===== config.mk =====
export PLATFORM = asap7
export DESIGN_NAME = keypad_encoder_n
export DESIGN_NICKNAME = d
export VERILOG_FILES = /design/src/rtl/keypad_encoder_n.sv
export SDC_FILE = /design/constraint.sdc
export NUM_CORES = 1
export LEC_CHECK = 0
export BUFFER_PORTS_ARGS = -buffer_cell BUFx2_ASAP7_75t_R
export CAP_MARGIN = 20
export CORE_MARGIN = 1.2
export CORE_UTILIZATION = 45
export CORNER = TC
export CTS_BUF_LIST = BUFx4_ASAP7_75t_R
export DETAILED_ROUTE_END_ITERATION = 7
export HOLD_SLACK_MARGIN = 2.0
export PLACE_DENSITY = 0.65
export SYNTH_ARGS = -nofsm -noshare
export SYNTH_HDL_FRONTEND = slang
export SYNTH_SLANG_ARGS = --single-unit

===== constraint.sdc =====
# times in ps, capacitances in fF
create_clock -name clk -period 500 [get_ports clk]
set_input_delay 50 -clock clk [delete_from_list [all_inputs] [get_ports clk]]
set_output_delay 50 -clock clk [all_outputs]
set_load 2 [all_outputs]

===== src/rtl/keypad_encoder_n.sv =====
// Debounced priority keypad encoder with a free-running clock divider.
// Optional auto-repeat is built only when the macro KEY_REPEAT_EN is defined.
// Ports:
//   clk       - single clock; all state changes on its rising edge
//   resetn    - asynchronous reset, active low
//   keypad    - raw asynchronous key lines, active high, one per key
//   enablen   - keypad enable, active low
//   code_out  - binary index of the last accepted key
//   loadn     - low while a debounced key is held
//   key_valid - one-cycle pulse per accepted key event
//   pgt_1hz   - registered divided clock (enablen=1) or ~loadn (enablen=0)
module keypad_encoder_n #(
  parameter int NUM_KEYS        = 10,
  parameter int CODE_W          = 4,
  parameter int DEBOUNCE_CYCLES = 4,
  parameter int DIV_RATIO       = 100,
  parameter int REPEAT_CYCLES   = 50
) (
  input  logic                clk,
  input  logic                resetn,
  input  logic [NUM_KEYS-1:0] keypad,
  input  logic                enablen,
  output logic [CODE_W-1:0]   code_out,
  output logic                loadn,
  output logic                key_valid,
  output logic                pgt_1hz
);

  localparam int CW = $clog2(DEBOUNCE_CYCLES + 1);
  localparam int DW = $clog2(DIV_RATIO);

  if (NUM_KEYS < 2 || NUM_KEYS > 64) begin : g_bad_keys
    $error("NUM_KEYS out of range");
  end
  if (CODE_W < $clog2(NUM_KEYS)) begin : g_bad_code
    $error("CODE_W too narrow");
  end
  if (DEBOUNCE_CYCLES < 1) begin : g_bad_deb
    $error("DEBOUNCE_CYCLES must be >= 1");
  end
  if (DIV_RATIO < 2 || (DIV_RATIO % 2) != 0) begin : g_bad_div
    $error("DIV_RATIO must be even and >= 2");
  end
  if (REPEAT_CYCLES < 1) begin : g_bad_rep
    $error("REPEAT_CYCLES must be >= 1");
  end

  typedef enum logic [1:0] {
    S_IDLE,
    S_DEBOUNCE,
    S_PRESSED,
    S_RELEASE
  } state_t;

  state_t state, state_n;

  logic [NUM_KEYS-1:0] s1, s2;
  logic [CODE_W-1:0]   pri, cand, cand_n, code_n;
  logic [CW-1:0]       cnt, cnt_n;
  logic [DW-1:0]       div;
  logic                div_clk;
  logic                any;
  logic                loadn_n, kv_n;

`ifdef KEY_REPEAT_EN
  localparam int RW = $clog2(REPEAT_CYCLES + 1);
  logic [RW-1:0] rep, rep_n;
`endif

  // Highest asserted index wins: later loop iterations override.
  always_comb begin
    pri = '0;
    for (int i = 0; i < NUM_KEYS; i++) begin
      if (s2[i]) pri = CODE_W'(i);
    end
  end

  assign any     = |s2;
  assign div_clk = int'(div) < DIV_RATIO / 2;

  always_comb begin
    state_n = state;
    cnt_n   = cnt;
    cand_n  = cand;
    code_n  = code_out;
    loadn_n = loadn;
    kv_n    = 1'b0;
`ifdef KEY_REPEAT_EN
    rep_n   = '0;
`endif
    if (enablen) begin
      state_n = S_IDLE;
      loadn_n = 1'b1;
      cnt_n   = '0;
    end else begin
      unique case (state)
        S_IDLE: begin
          if (any) begin
            state_n = S_DEBOUNCE;
            cnt_n   = CW'(1);
            cand_n  = pri;
          end
        end
        S_DEBOUNCE: begin
          if (!any) begin
            state_n = S_IDLE;
            cnt_n   = '0;
          end else if (pri != cand) begin
            cand_n = pri;
            cnt_n  = CW'(1);
          end else if (int'(cnt) + 1 >= DEBOUNCE_CYCLES) begin
            state_n = S_PRESSED;
            code_n  = cand;
            loadn_n = 1'b0;
            kv_n    = 1'b1;
            cnt_n   = '0;
          end else begin
            cnt_n = cnt + CW'(1);
          end
        end
        S_PRESSED: begin
          if (!any) begin
            state_n = S_RELEASE;
            cnt_n   = CW'(1);
          end else begin
`ifdef KEY_REPEAT_EN
            if (int'(rep) + 1 >= REPEAT_CYCLES) begin
              kv_n  = 1'b1;
              rep_n = '0;
            end else begin
              rep_n = rep + RW'(1);
            end
`endif
          end
        end
        S_RELEASE: begin
          if (any) begin
            state_n = S_PRESSED;
            cnt_n   = '0;
          end else if (int'(cnt) + 1 >= DEBOUNCE_CYCLES) begin
            state_n = S_IDLE;
            loadn_n = 1'b1;
            cnt_n   = '0;
          end else begin
            cnt_n = cnt + CW'(1);
          end
        end
        default: state_n = S_IDLE;
      endcase
    end
  end

  always_ff @(posedge clk or negedge resetn) begin
    if (!resetn) begin
      s1        <= '0;
      s2        <= '0;
      state     <= S_IDLE;
      cnt       <= '0;
      cand      <= '0;
      code_out  <= '0;
      loadn     <= 1'b1;
      key_valid <= 1'b0;
      div       <= '0;
      pgt_1hz   <= 1'b0;
`ifdef KEY_REPEAT_EN
      rep       <= '0;
`endif
    end else begin
      s1        <= keypad;
      s2        <= s1;
      state     <= state_n;
      cnt       <= cnt_n;
      cand      <= cand_n;
      code_out  <= code_n;
      loadn     <= loadn_n;
      key_valid <= kv_n;
      div       <= (int'(div) == DIV_RATIO - 1) ? '0 : div + DW'(1);
      pgt_1hz   <= enablen ? div_clk : ~loadn;
`ifdef KEY_REPEAT_EN
      rep       <= rep_n;
`endif
    end
  end

endmodule


# == After elaboration in Yosys (flattened, before gate mapping) ==
# Index checks and enable logic that the tools add are counted.
# word_totals
register_bits,43
mem_bits_ro,0
mem_count,0
word_cells,89
input_bits,13
ram_bits,0
latchBits,0
# classes
bitwise,3
n_div,0
multipliers,0
mux,44
shift,0
eq_ne,18
magnitude_cmp,2
addsub,3
reduce_logical,9
# ops
operator,count
4-bit two-way mux,10
3-bit two-way mux,7
"3-bit != test, second input constant",7
2-bit two-way mux,9
5-bit AND reduction,3
1-bit two-way mux,13
"4-bit != test, second input constant",3
3-bit case mux with 4 select lines,1
10-bit OR reduction,1
2-bit case mux with 4 select lines,1
4-bit case mux with 2 select lines,1
"7-bit by 1-bit adder with 7-bit output, second input constant",1
"7-bit by 6-bit equality test with 1-bit output, second input constant",1
"7-bit by 6-bit less-than comparator with 1-bit output, second input constant",1
7-bit two-way mux,1
"2-bit != test, second input constant",3
6-bit AND reduction,1
"3-bit by 1-bit adder with 4-bit output, second input constant",1
"2-bit equality test, second input constant",2
"4-bit by 3-bit greater-or-equal comparator with 1-bit output, second input constant",1
4-bit != test,1
"3-bit by 1-bit adder with 3-bit output, second input constant",1
1-bit NOT,3
3-bit nonzero test,1
5 further kinds,5

# == Longest topological paths before layout ==
# Gate-level depths: netlist of the first run.
# depth
word_depth,14
mapped_depth,8
ltp_nobuf,7

# == Least setup slack after synthesis of the first run ==
# Ideal clock, no wire load.
# synth_timing
kind,reg-to-reg
startpoint,register s2[7]
endpoint,register cand[2]
n_path_buf,1
synth_period_minus_slack_ps,305.5
arrival_time_ps,277.5
stages_incl_launch_ff,9
setup_time_ps,28.0
setup_slack_ps,194.5
path_cell_list,DFFASRHQNx1 -> AND4x2 -> XNOR2x1 -> AND3x1 -> AO21x2 -> NAND2x2 -> BUFx6f -> OA211x2 -> OAI21x1
# synth_via
elab_chain_cells,6
elab_cells_between_ends,13
cone_classes,eq/ne: 4; mux: 7; reduce/logical: 2
# synth_rtl
element,line_no,text
from (decl),57,"logic [NUM_KEYS-1:0] s1, s2;"
from (signal assigned),156,s2 <= '0;
from (signal assigned),170,s2 <= s1;
4-bit two-way mux (3 in series),74,if (s2[i]) pri = CODE_W'(i);
4-bit != test / 4-bit two-way mux (equally long branches),108,end else if (pri != cand) begin
2-bit != test (no source line) / 4-bit two-way mux (equally long branches),n/a,
5-bit AND reduction (no source line) / 4-bit case mux with 2 select lines (equally long branches),n/a,
to (signal assigned),173,cand <= cand_n;
to (decl),58,"logic [CODE_W-1:0] pri, cand, cand_n, code_n;"
# Several ways; a longest one is shown, not always the timed one. The select of a mux whose other input is x is not followed.
# A chain may end at the register's enable or synchronous reset.

# == Worst setup path after layout of the first run ==
# layout_timing
startpoint,register cand[0]
endpoint,register cand[3]
# layout_via
elab_chain_cells,3
# layout_rtl
element,line_no
4-bit != test,108
2-bit != test (no source line),n/a
5-bit AND reduction (no source line),n/a
# No other way between the ends.

==> flow_summary.toml, run 1 <==
[timing]
layout_min_cycle_time_ps = 323
worst_slack_ps = 177
skew_ps = 4.23
rsz0062_at_grt = "no"
fin_tns_setup_ps = 0
worst_pin_slew_ps = 187
finalSetupViolCount = 0
hold_viol = 0
slew_viol_final = 0
relSlewSlack = 0.417
fin_crit_sh = 0.646
clock.fmax_ghz = 3.10

[final_layout]
antennaDiodeCount = 0
final_core_utilization = 0.574
final_nets = 261
final_layout_size_suffix_gt1_frac = 0.285
synthToLayoutAreaGrowth_pct = 20.9

[routing]
ant_nets = 0
wl_m4_um = 29
drc_errors = 0
drt-vias-per-instance = 5.61
drtIter0Drc = 23
wl_um = 403
route.m3.wl_um = 205
wl_per_cell_um = 1.32
num_vias = 1712
firstDrtPassIters = 3
wl_m2_um = 159

[setup_path]
path_class = "reg -> reg"
r2r-start = "cand[0]"
r2r_cells = 7
worstReg2RegEnd = "cand[3]"
path_common_cell = "OA211x2"
path_cells = "INVx1, OR3x1, OA211x2, OA211x2, NAND2x2, OA211x2, OA21x2"
rrSetupSlack_ps = 177
crit_fanout = 11
crit_path_top_delay_cell = "DFFASRHQNx1"
critPathMaxStageDelay_ps = 69
endpoint_kind = "register"
required_ps = 540
arrival_ps = 363
start_kind = "register"

[logic_synthesis]
synthCells = 176
ys.flop_type = "DFFASRHQNx1"
ys_types = 30
synth-warning-count = 1
avgSynthCellArea_um2 = 0.160
async_flop_share = 1.00
synth.most_common_cell = "DFFASRHQNx1"
yosysTopAreaCellShare = 0.567
ys_top_cells_by_count = "DFFASRHQNx1, INVx1, OR3x1"
yosysTopAreaCell = "DFFASRHQNx1"
synth_area_um2 = 28.1
synth_area_leaders = "DFFASRHQNx1, INVx1, OR3x1"
yosysSeqAreaShare = 0.567
ys_ff_latch = 42

[global_route]
grt_pass1_wl_um = 697
grt_max_degree = 43
grt_usage = 0.0499
overflow = 0
grt_pass1_vias = 1612

[place]
gp_congestion = 0.548
place_hpwl_um = 295
numPortBuffers = 19
pre_cts_ws_ps = 184

[min_path]
holdPathStages = 2
min_from = "keypad[6]"
hold_class = "in -> reg"
holdPathEnd = "s1[6]"

[run_status]
status = "complete, no violations"

[cts]
cts_buffers = 5
cts_tree = "built"
cts-htree-levels = 2
path_clk_slew_ps = 26
clk_latency_ps = 57
cts_resized = 0
cts_buffer_depth = 2
cts-root-buf = "BUFx4"
clock-sinks = 42

[floorplanning]
core_um2 = 59.2
rows = 28
io_pins = 20
dieHeight_um = 10.3
die_w_um = 10.3
dieArea_um2 = 106
start_util = 0.475

[flow_run]
maxCapViolations = 0

[pwr]
power_switching_w = 0.0000533
clockPowerShare = 0.332
power.share.combinational = 0.159
p_per_area_nw_per_um2 = 4910
p_leak_nw = 21.6
switching_share = 0.319
p_int_w = 0.000114
ir_worst_vdd_mv = 1.18
power_frac_seq = 0.509
worst max-delay path by stage:
| stage | slack, ps | end | cells past startpoint | start |
|---|---|---|---|---|
| floorplan | 195 | cand[2] | 8 | s2[7] |
| global placement | 186 | cand[3] | 7 | cand[0] |
| detailed placement | 184 | cand[1] | 6 | s2[3] |
| CTS | 178 | cand[3] | 6 | s2[3] |
| global route | 168 | cand[3] | 7 | cand[0] |
| finish | 177 | cand[3] | 7 | cand[0] |
routing by layer:
| layer | up-vias | share of wire | GRT usage |
|---|---|---|---|
| M1 | 686 | - | - |
| M2 | 955 | 0.39 | 0.103 |
| M3 | 63 | 0.51 | 0.100 |
| M4 | 8 | 0.072 | 0.0242 |
| M5 | 0 | 0.020 | 0.0162 |
| M6 | 0 | 0 | 0 |
| M7 | - | 0 | 0 |
cell usage in the layout, fill, tap and decap left out, drive strengths merged:
cell / Yosys / final
AND3: 7 / 7
NAND2: 7 / 7
AO32: 1 / 1
AO31: 1 / 1
INV: 31 / 34
AND4: 6 / 6
NOR2: 5 / 5
AOI21: 2 / 2
TIEHI: 1 / 42
DFFASRHQN: 42 / 42
BUF: 5 / 34
AO21: 6 / 6
OR3: 15 / 15
XOR2: 2 / 2
OR4: 4 / 4
XNOR2: 4 / 4
OA21: 12 / 12
OAI21: 10 / 10
AND2: 4 / 4
OA211: 6 / 6
OR2: 1 / 1
AOI211: 1 / 1
NAND3: 2 / 2
OR5: 1 / 1
logic make-up (layout without fill, tap and decap cells):
family	after synthesis	count (layout)	synth area share
buffers and inverters	36	68	0.0638
other	1	42	0.00156
and+or+nand+nor	52	52	0.177
xor gates and xnor gates	6	6	0.0348
DFF	42	42	0.567
AOI/OAI and AO/OA	39	39	0.156
power by group through the flow:
stage          Sequential [W]  Combinational (W)  Clock [W]
3_5_place_dp        0.0000873          0.0000253          0
2_1_floorplan       0.0000863          0.0000204          0
3_3_place_gp        0.0000873          0.0000251          0
5_1_grt             0.0000854          0.0000283  0.0000594
6_report            0.0000850          0.0000265  0.0000554
4_1_cts             0.0000850          0.0000266  0.0000568
cell type report:
class / count / area [um2]
Clock inverter: 3 / 0.262
Inverter: 31 / 1.36
Clock buffer: 5 / 0.510
Timing Repair Buffer: 29 / 2.11
Sequential cell: 42 / 15.9
Multi-Input combinational cell: 97 / 10.3
Tap cell: 56 / 1.63
Tie cell: 42 / 1.84
Fill cell: 334 / 25.2
per-stage QoR:
| step | std cells | hold WS [ps] | area (um2) | total power [W] |
|---|---|---|---|---|
| after floorplan | 217 | 23.3 | 29.9 | 0.000107 |
| after global placement | 287 | 46.7 | 32.5 | 0.000112 |
| after detailed placement | 287 | 47.0 | 32.5 | 0.000113 |
| after CTS | 305 | 6.23 | 34.0 | 0.000168 |
| after global routing | 305 | 3.86 | 34.0 | 0.000173 |
| final | 305 | 6.36 | 34.0 | 0.000167 |
flip-flops by register name, indices dropped and copies added, names as in the netlist:
name and flops:
code_out 4, state 2, div 7, loadn 1, cnt 2, cand 4
key_valid 1, s1 10, s2 10, pgt_1hz 1
repair_timing:
action | CTS | global route
endpoints found under the hold margin | 10 | 0
hold buffers | 10 | 0
setup buffers | 0 | 0
critical path: cells and delay by family (launching register included):
| family | cells | cell delay (ps) |
|---|---|---|
| AO/OA/AOI/OAI | 4 | 146 |
| flip-flops | 1 | 69 |
| buffers and inverters | 1 | 26 |
| AND/OR/NAND/NOR | 2 | 63 |
(Power assumes the default switching activity.)
==> inputs of run 2 (changes only) <==
--- a/config.mk
+++ b/config.mk
@@ -5,6 +5,7 @@
 export SDC_FILE = /design/constraint.sdc
 export NUM_CORES = 1
 export LEC_CHECK = 0
+export ABC_AREA = 1
 export BUFFER_PORTS_ARGS = -buffer_cell BUFx2_ASAP7_75t_R
 export CAP_MARGIN = 20
 export CORE_MARGIN = 1.2
@@ -13,7 +14,7 @@
 export CTS_BUF_LIST = BUFx4_ASAP7_75t_R
 export DETAILED_ROUTE_END_ITERATION = 7
 export HOLD_SLACK_MARGIN = 2.0
-export PLACE_DENSITY = 0.65
+export PLACE_DENSITY = 0.67
 export SYNTH_ARGS = -nofsm -noshare
 export SYNTH_HDL_FRONTEND = slang
 export SYNTH_SLANG_ARGS = --single-unit
==> constraint.sdc (replaced) <==
# times in ps, capacitances in fF
create_clock -name clk -period 260 [get_ports clk]
set_input_delay 26 -clock clk [delete_from_list [all_inputs] [get_ports clk]]
set_output_delay 26 -clock clk [all_outputs]
set_load 2 [all_outputs]
==> run 2 against run 1 <==
Net effect:
- the run now ends with negative setup slack unresolved
- non-clock buffer count increased by 58
- area after synthesis increased by 10%
- synthesized cell count increased by 18%
- clock power increased by 97%
- power increased to 3.1 times the previous value
- critical endpoint is now code_out[2]
- die area increased by 7.6%
==> flow_summary.toml, run 2 <==
[run_status]
status = "finished, violations left"
violations = "negative setup slack"

[pwr]
power.share.combinational = 0.429
switching_share = 0.398
p_leak_nw = 30.4
p_int_w = 0.000314
power_switching_w = 0.000207
p_per_area_nw_per_um2 = 12400
ir_worst_vdd_mv = 3.38
clockPowerShare = 0.209
power_w = 0.000521
power_frac_seq = 0.362

[logic_synthesis]
yosysSeqAreaShare = 0.515
ys.flop_type = "DFFASRHQNx1"
ys_ff_latch = 42
yosysTopAreaCellShare = 0.515
synth_area_leaders = "DFFASRHQNx1, OAI21x1, INVx1"
synth-warning-count = 1
synth_area_um2 = 30.9
ys_top_cells_by_count = "INVx1, DFFASRHQNx1, OAI21x1"
synthCells = 208
yosysTopAreaCell = "DFFASRHQNx1"
ys_types = 28
async_flop_share = 1.00
synth.most_common_cell = "INVx1"
avgSynthCellArea_um2 = 0.149

[final_layout]
mostFrequentLayoutCells = "BUFx2, INVx1, DFFASRHQNx1, TIEHIx1, BUFx3"
reg_top3 = "s1 x10, s2 x10, div x7"
synthToLayoutAreaGrowth_pct = 36.2
antennaDiodeCount = 0
final_layout_size_suffix_gt1_frac = 0.358
layout_commonest_cell = "BUFx2"
final_nets = 353
stdcell_area_um2 = 42.1
final_core_utilization = 0.633
fillers = 341
fin_cells = 401

[timing]
finalSetupViolCount = 14
clock.fmax_ghz = 3.32
worst_slack_ps = -41.2
rsz0062_at_grt = "yes"
whs_ps = 12.0
slew_viol_final = 0
hold_viol = 0
worst_pin_slew_ps = 97.3
fin_crit_sh = 1.16
relSlewSlack = 0.696
skew_ps = 3.90
layout_min_cycle_time_ps = 301

[setup_path]
endpoint_kind = "register"
path_cells = "NAND2x2, XNOR2x2, INVx2, OAI21x1, NOR2x1, OAI21x1, OR4x1, BUFx3, OAI21x1"
start_kind = "register"
arrival_ps = 341
required_ps = 300
path_common_cell = "OAI21x1"
critPathMaxStageDelay_ps = 73
path_class = "reg -> reg"
crit_fanout = 4
crit_path_top_delay_cell = "DFFASRHQNx1"

[place]
place_hpwl_um = 352
place_area_um2 = 38.4
gp_congestion = 0.547
numPortBuffers = 19
dp.cells = 355

[global_route]
grt-busiest-layer = "M3"
grt.m4_usage = 0.0219
grt_usage = 0.0586
gr-usage-m2 = 0.115
overflow = 0
use_m3 = 0.130
grt_pass1_vias = 2096
grt_max_degree = 31
grt_pass1_wl_um = 869

[floorplanning]
io_pins = 20
core_um2 = 66.5
start_util = 0.465
die_w_um = 10.7
dieArea_um2 = 114
rows = 30
dieHeight_um = 10.7

[cts]
clk_latency_ps = 57
cts_tree = "built"
cts-root-buf = "BUFx4"
cts_buffers = 5
path_clk_slew_ps = 27
clock-sinks = 42
cts_buffer_depth = 2
cts-htree-levels = 2

[routing]
wl_per_cell_um = 1.21
ant_nets = 0
num_vias = 2071
firstDrtPassIters = 3
drt-vias-per-instance = 5.16
wl_um = 486
drtIter0Drc = 39
drc_errors = 0

[flow_run]
maxCapViolations = 0

[min_path]
hold_class = "in -> reg"
run 2: cell count changes after synthesis, sizes merged, moves of 12 or more:
cell   previous run  this run
NAND2             7        21
OAI21            10        22
AOI21             2        15
OR3              15         0
INV              31        47
run 2: final timing paths:
kind / cells after the start / slack [ps] / endpoint / from
setup reg to reg: 9 / -41 / code_out[2] / s2[8]
hold / removal: 4 / 12 / loadn / enablen
max in group asynchronous: 4 / 207 / loadn / resetn
hold reg to reg: 1 / 45 / s2[7] / s1[7]
setup / recovery: 9 / -41 / code_out[2] / s2[8]
min in group asynchronous: 4 / 14 / cnt[0] / resetn
run 2: cell families after synthesis:
group,synth area share
AND/OR/NAND/NOR,0.199
buffers and inverters,0.0788
XOR/XNOR,0.0260
flip-flops,0.515
other,0.00142
AO/OA/AOI/OAI,0.180
run 2: repair_timing:
| action | 4_1_cts | 5_1_grt |
|---|---|---|
| gates resized for setup | 2 | 1 |
| endpoints found under the setup margin | 14 | 14 |
| pin swaps | 11 | 10 |
| hold buffers | 33 | 0 |
| cloned | 1 | 0 |
| setup buffers | 3 | 1 |
| endpoints found under the hold margin | 22 | 0 |
run 2: area by class of cell:
type | instances | area [um2] | share of cell area
flip-flops and latches | 42 | 15.9 | 0.378
inverters | 47 | 2.16 | 0.0513
clock buffers | 5 | 0.510 | 0.0121
well taps | 60 | 1.75 | 0.0416
clock inverters | 3 | 0.248 | 0.00589
multi-input cells | 115 | 12.7 | 0.301
repair buffers | 87 | 7.00 | 0.166
tie cells | 42 | 1.84 | 0.0436
run 2: metrics by stage:
| stage | TNS [ps] | setup slack, ps |
|---|---|---|
| 4_1_cts | -499 | -42.4 |
| 2_1_floorplan | -629 | -64.1 |
| 6_report | -487 | -41.2 |
| 3_5_place_dp | -513 | -44.4 |
| 5_1_grt | -662 | -53.6 |
| 3_3_place_gp | -465 | -39.8 |
run 2: power by group through the flow:
stage | logic [W] | registers (W) | clock network, W
floorplan | 0.000144 | 0.000198 | 0
global placement | 0.000212 | 0.000193 | 0
detailed placement | 0.000213 | 0.000194 | 0
CTS | 0.000223 | 0.000189 | 0.000111
global route | 0.000236 | 0.000191 | 0.000117
finish | 0.000224 | 0.000189 | 0.000109
run 2: critical path, delay by kind of cell, from the launching register on:
| family | cells | cell delay (ps) |
|---|---|---|
| buf+inv | 2 | 36 |
| flops | 1 | 73 |
| simple gates | 3 | 87 |
| compound gates | 3 | 43 |
| xor+xnor | 1 | 43 |
run 2: routing by layer:
| metal | wire length (um) | up-vias |
|---|---|---|
| M7 | 0 | - |
| M5 | 12 | 0 |
| M1 | - | 864 |
| M2 | 177 | 1144 |
| M3 | 261 | 53 |
| M6 | 0 | 0 |
| M4 | 33 | 10 |
==> inputs of run 3 (changes only) <==
--- a/config.mk
+++ b/config.mk
@@ -15,6 +15,7 @@
 export DETAILED_ROUTE_END_ITERATION = 7
 export HOLD_SLACK_MARGIN = 2.0
 export PLACE_DENSITY = 0.67
+export RECOVER_POWER = 25
 export SYNTH_ARGS = -nofsm -noshare
 export SYNTH_HDL_FRONTEND = slang
 export SYNTH_SLANG_ARGS = --single-unit
==> run 3 against run 2 <==
Net effect:
- the run still ends with negative setup slack unresolved
- sequential power about the same
- routed wire length unchanged
- via count unchanged
- sequential cell count unchanged
- design area about the same
- register-to-register slack about the same
- non-clock buffer count unchanged
- clock skew unchanged
- sequential share of layout area about the same
- worst hold slack unchanged
- power about the same
- first-iteration DRC count unchanged
- critical endpoint unchanged
- highest routed layer unchanged
==> flow_summary.toml, run 3 (synthesized netlist as in run 2, its figures left out) <==
[final_layout]
final_core_utilization = 0.633
synthToLayoutAreaGrowth_pct = 36.2
antennaDiodeCount = 0
mostFrequentLayoutCells = "BUFx2, INVx1, DFFASRHQNx1, TIEHIx1, BUFx3"
reg_top3 = "s1 x10, s2 x10, div x7"
final_layout_size_suffix_gt1_frac = 0.358
stdcell_area_um2 = 42.1
layout_commonest_cell = "BUFx2"
final_nets = 353

[min_path]
hold_class = "in -> reg"
min_from = "enablen"
holdPathStages = 4
holdPathEnd = "loadn"

[cts]
cts-root-buf = "BUFx4"
cts_buffers = 5
cts-htree-levels = 2
clk_latency_ps = 57
clock-sinks = 42
cts_buffer_depth = 2
path_clk_slew_ps = 27
cts_tree = "built"

[setup_path]
path_class = "reg -> reg"
rrSetupSlack_ps = -41
path_cells = "NAND2x2, XNOR2x2, INVx2, OAI21x1, NOR2x1, OAI21x1, OR4x1, BUFx3, OAI21x1"
worstReg2RegEnd = "code_out[2]"
critPathMaxStageDelay_ps = 73
path_common_cell = "OAI21x1"
crit_path_top_delay_cell = "DFFASRHQNx1"
crit_fanout = 4
r2r_cells = 9
endpoint_kind = "register"
cp-startpoint = "s2[8]"
required_ps = 300
start_kind = "register"
r2r-start = "s2[8]"
arrival_ps = 341

[place]
gp_congestion = 0.547
pre_cts_ws_ps = -44.4
place_hpwl_um = 352
numPortBuffers = 19
place_area_um2 = 38.4

[floorplanning]
core_um2 = 66.5
die_w_um = 10.7
dieHeight_um = 10.7
io_pins = 20
rows = 30
dieArea_um2 = 114
start_util = 0.465

[timing]
clock.fmax_ghz = 3.32
worst_slack_ps = -41.2
worst_pin_slew_ps = 135
rsz0062_at_grt = "yes"
skew_ps = 3.90
hold_viol = 0
slew_viol_final = 0
finalSetupViolCount = 14
layout_min_cycle_time_ps = 301
relSlewSlack = 0.578
fin_crit_sh = 1.16

[pwr]
p_leak_nw = 30.4
p_per_area_nw_per_um2 = 12400
ir_worst_vdd_mv = 3.38

[routing]
wl_um = 486
drtIter0Drc = 39
drc_errors = 0
num_vias = 2071
wl_per_cell_um = 1.21
firstDrtPassIters = 3
drt-vias-per-instance = 5.16
ant_nets = 0

[global_route]
grt_pass1_vias = 2096
overflow = 0
grt_pass1_wl_um = 869
grt_usage = 0.0586
grt_max_degree = 31

[flow_run]
maxCapViolations = 0

[run_status]
status = "finished, violations left"
violations = "negative setup slack"
-- run 3: routing by layer --
| metal | vias up | global-route usage | routed length [um] |
|---|---|---|---|
| M1 | 864 | - | - |
| M2 | 1144 | 0.115 | 177 |
| M3 | 53 | 0.130 | 261 |
| M4 | 10 | 0.0219 | 33 |
| M5 | 0 | 0.0164 | 12 |
| M6 | 0 | 0 | 0 |
| M7 | - | 0 | 0 |
-- run 3: final cells by class --
cell class | instances | area, um2
clock buffers | 5 | 0.510
well taps | 60 | 1.75
inverters | 47 | 2.16
multi-input cells | 115 | 12.7
clock inverters | 3 | 0.248
repair buffers | 87 | 6.98
tie cells | 42 | 1.84
flip-flops and latches | 42 | 15.9
fillers | 339 | 24.4
-- run 3: worst max path at each step --
stage | endpoint | slack [ps] | cells after the start
4_1_cts | code_out[2] | -42 | 9
3_3_place_gp | code_out[1] | -40 | 9
3_5_place_dp | code_out[1] | -44 | 9
2_1_floorplan | cand[3] | -64 | 10
6_report | code_out[2] | -41 | 9
5_1_grt | code_out[2] | -54 | 9
-- run 3: where the power goes --
group	internal, W	switching, W
Clock	0.0000406	0.0000680
Combinational	0.000100	0.000123
Sequential	0.000173	0.0000157
-- run 3: critical path, delay by kind of cell (launching register included) --
kind | cells | cell delay, ps
xor gates and xnor gates | 1 | 43
AOI/OAI and AO/OA | 3 | 43
buffers and inverters | 2 | 36
DFF | 1 | 73
and+or+nand+nor | 3 | 87
-- run 3: timing repair --
action                                  in CTS  in global routing
hold buffers                                33                  0
endpoints found under the hold margin       22                  0
cloned                                       1                  0
pin swaps                                   11                 10
setup buffers                                3                  1
resized for setup                            2                  1
endpoints found under the setup margin      14                 14
-- run 3: metrics by stage --
step	hold slack (ps)	power [W]	TNS, ps	std cells
finish	12.0	0.000521	-487	401
global route	12.8	0.000543	-662	401
global placement	31.4	0.000406	-465	355
floorplan	-0.668	0.000342	-629	249
CTS	12.5	0.000523	-499	400
detailed placement	31.5	0.000407	-513	355
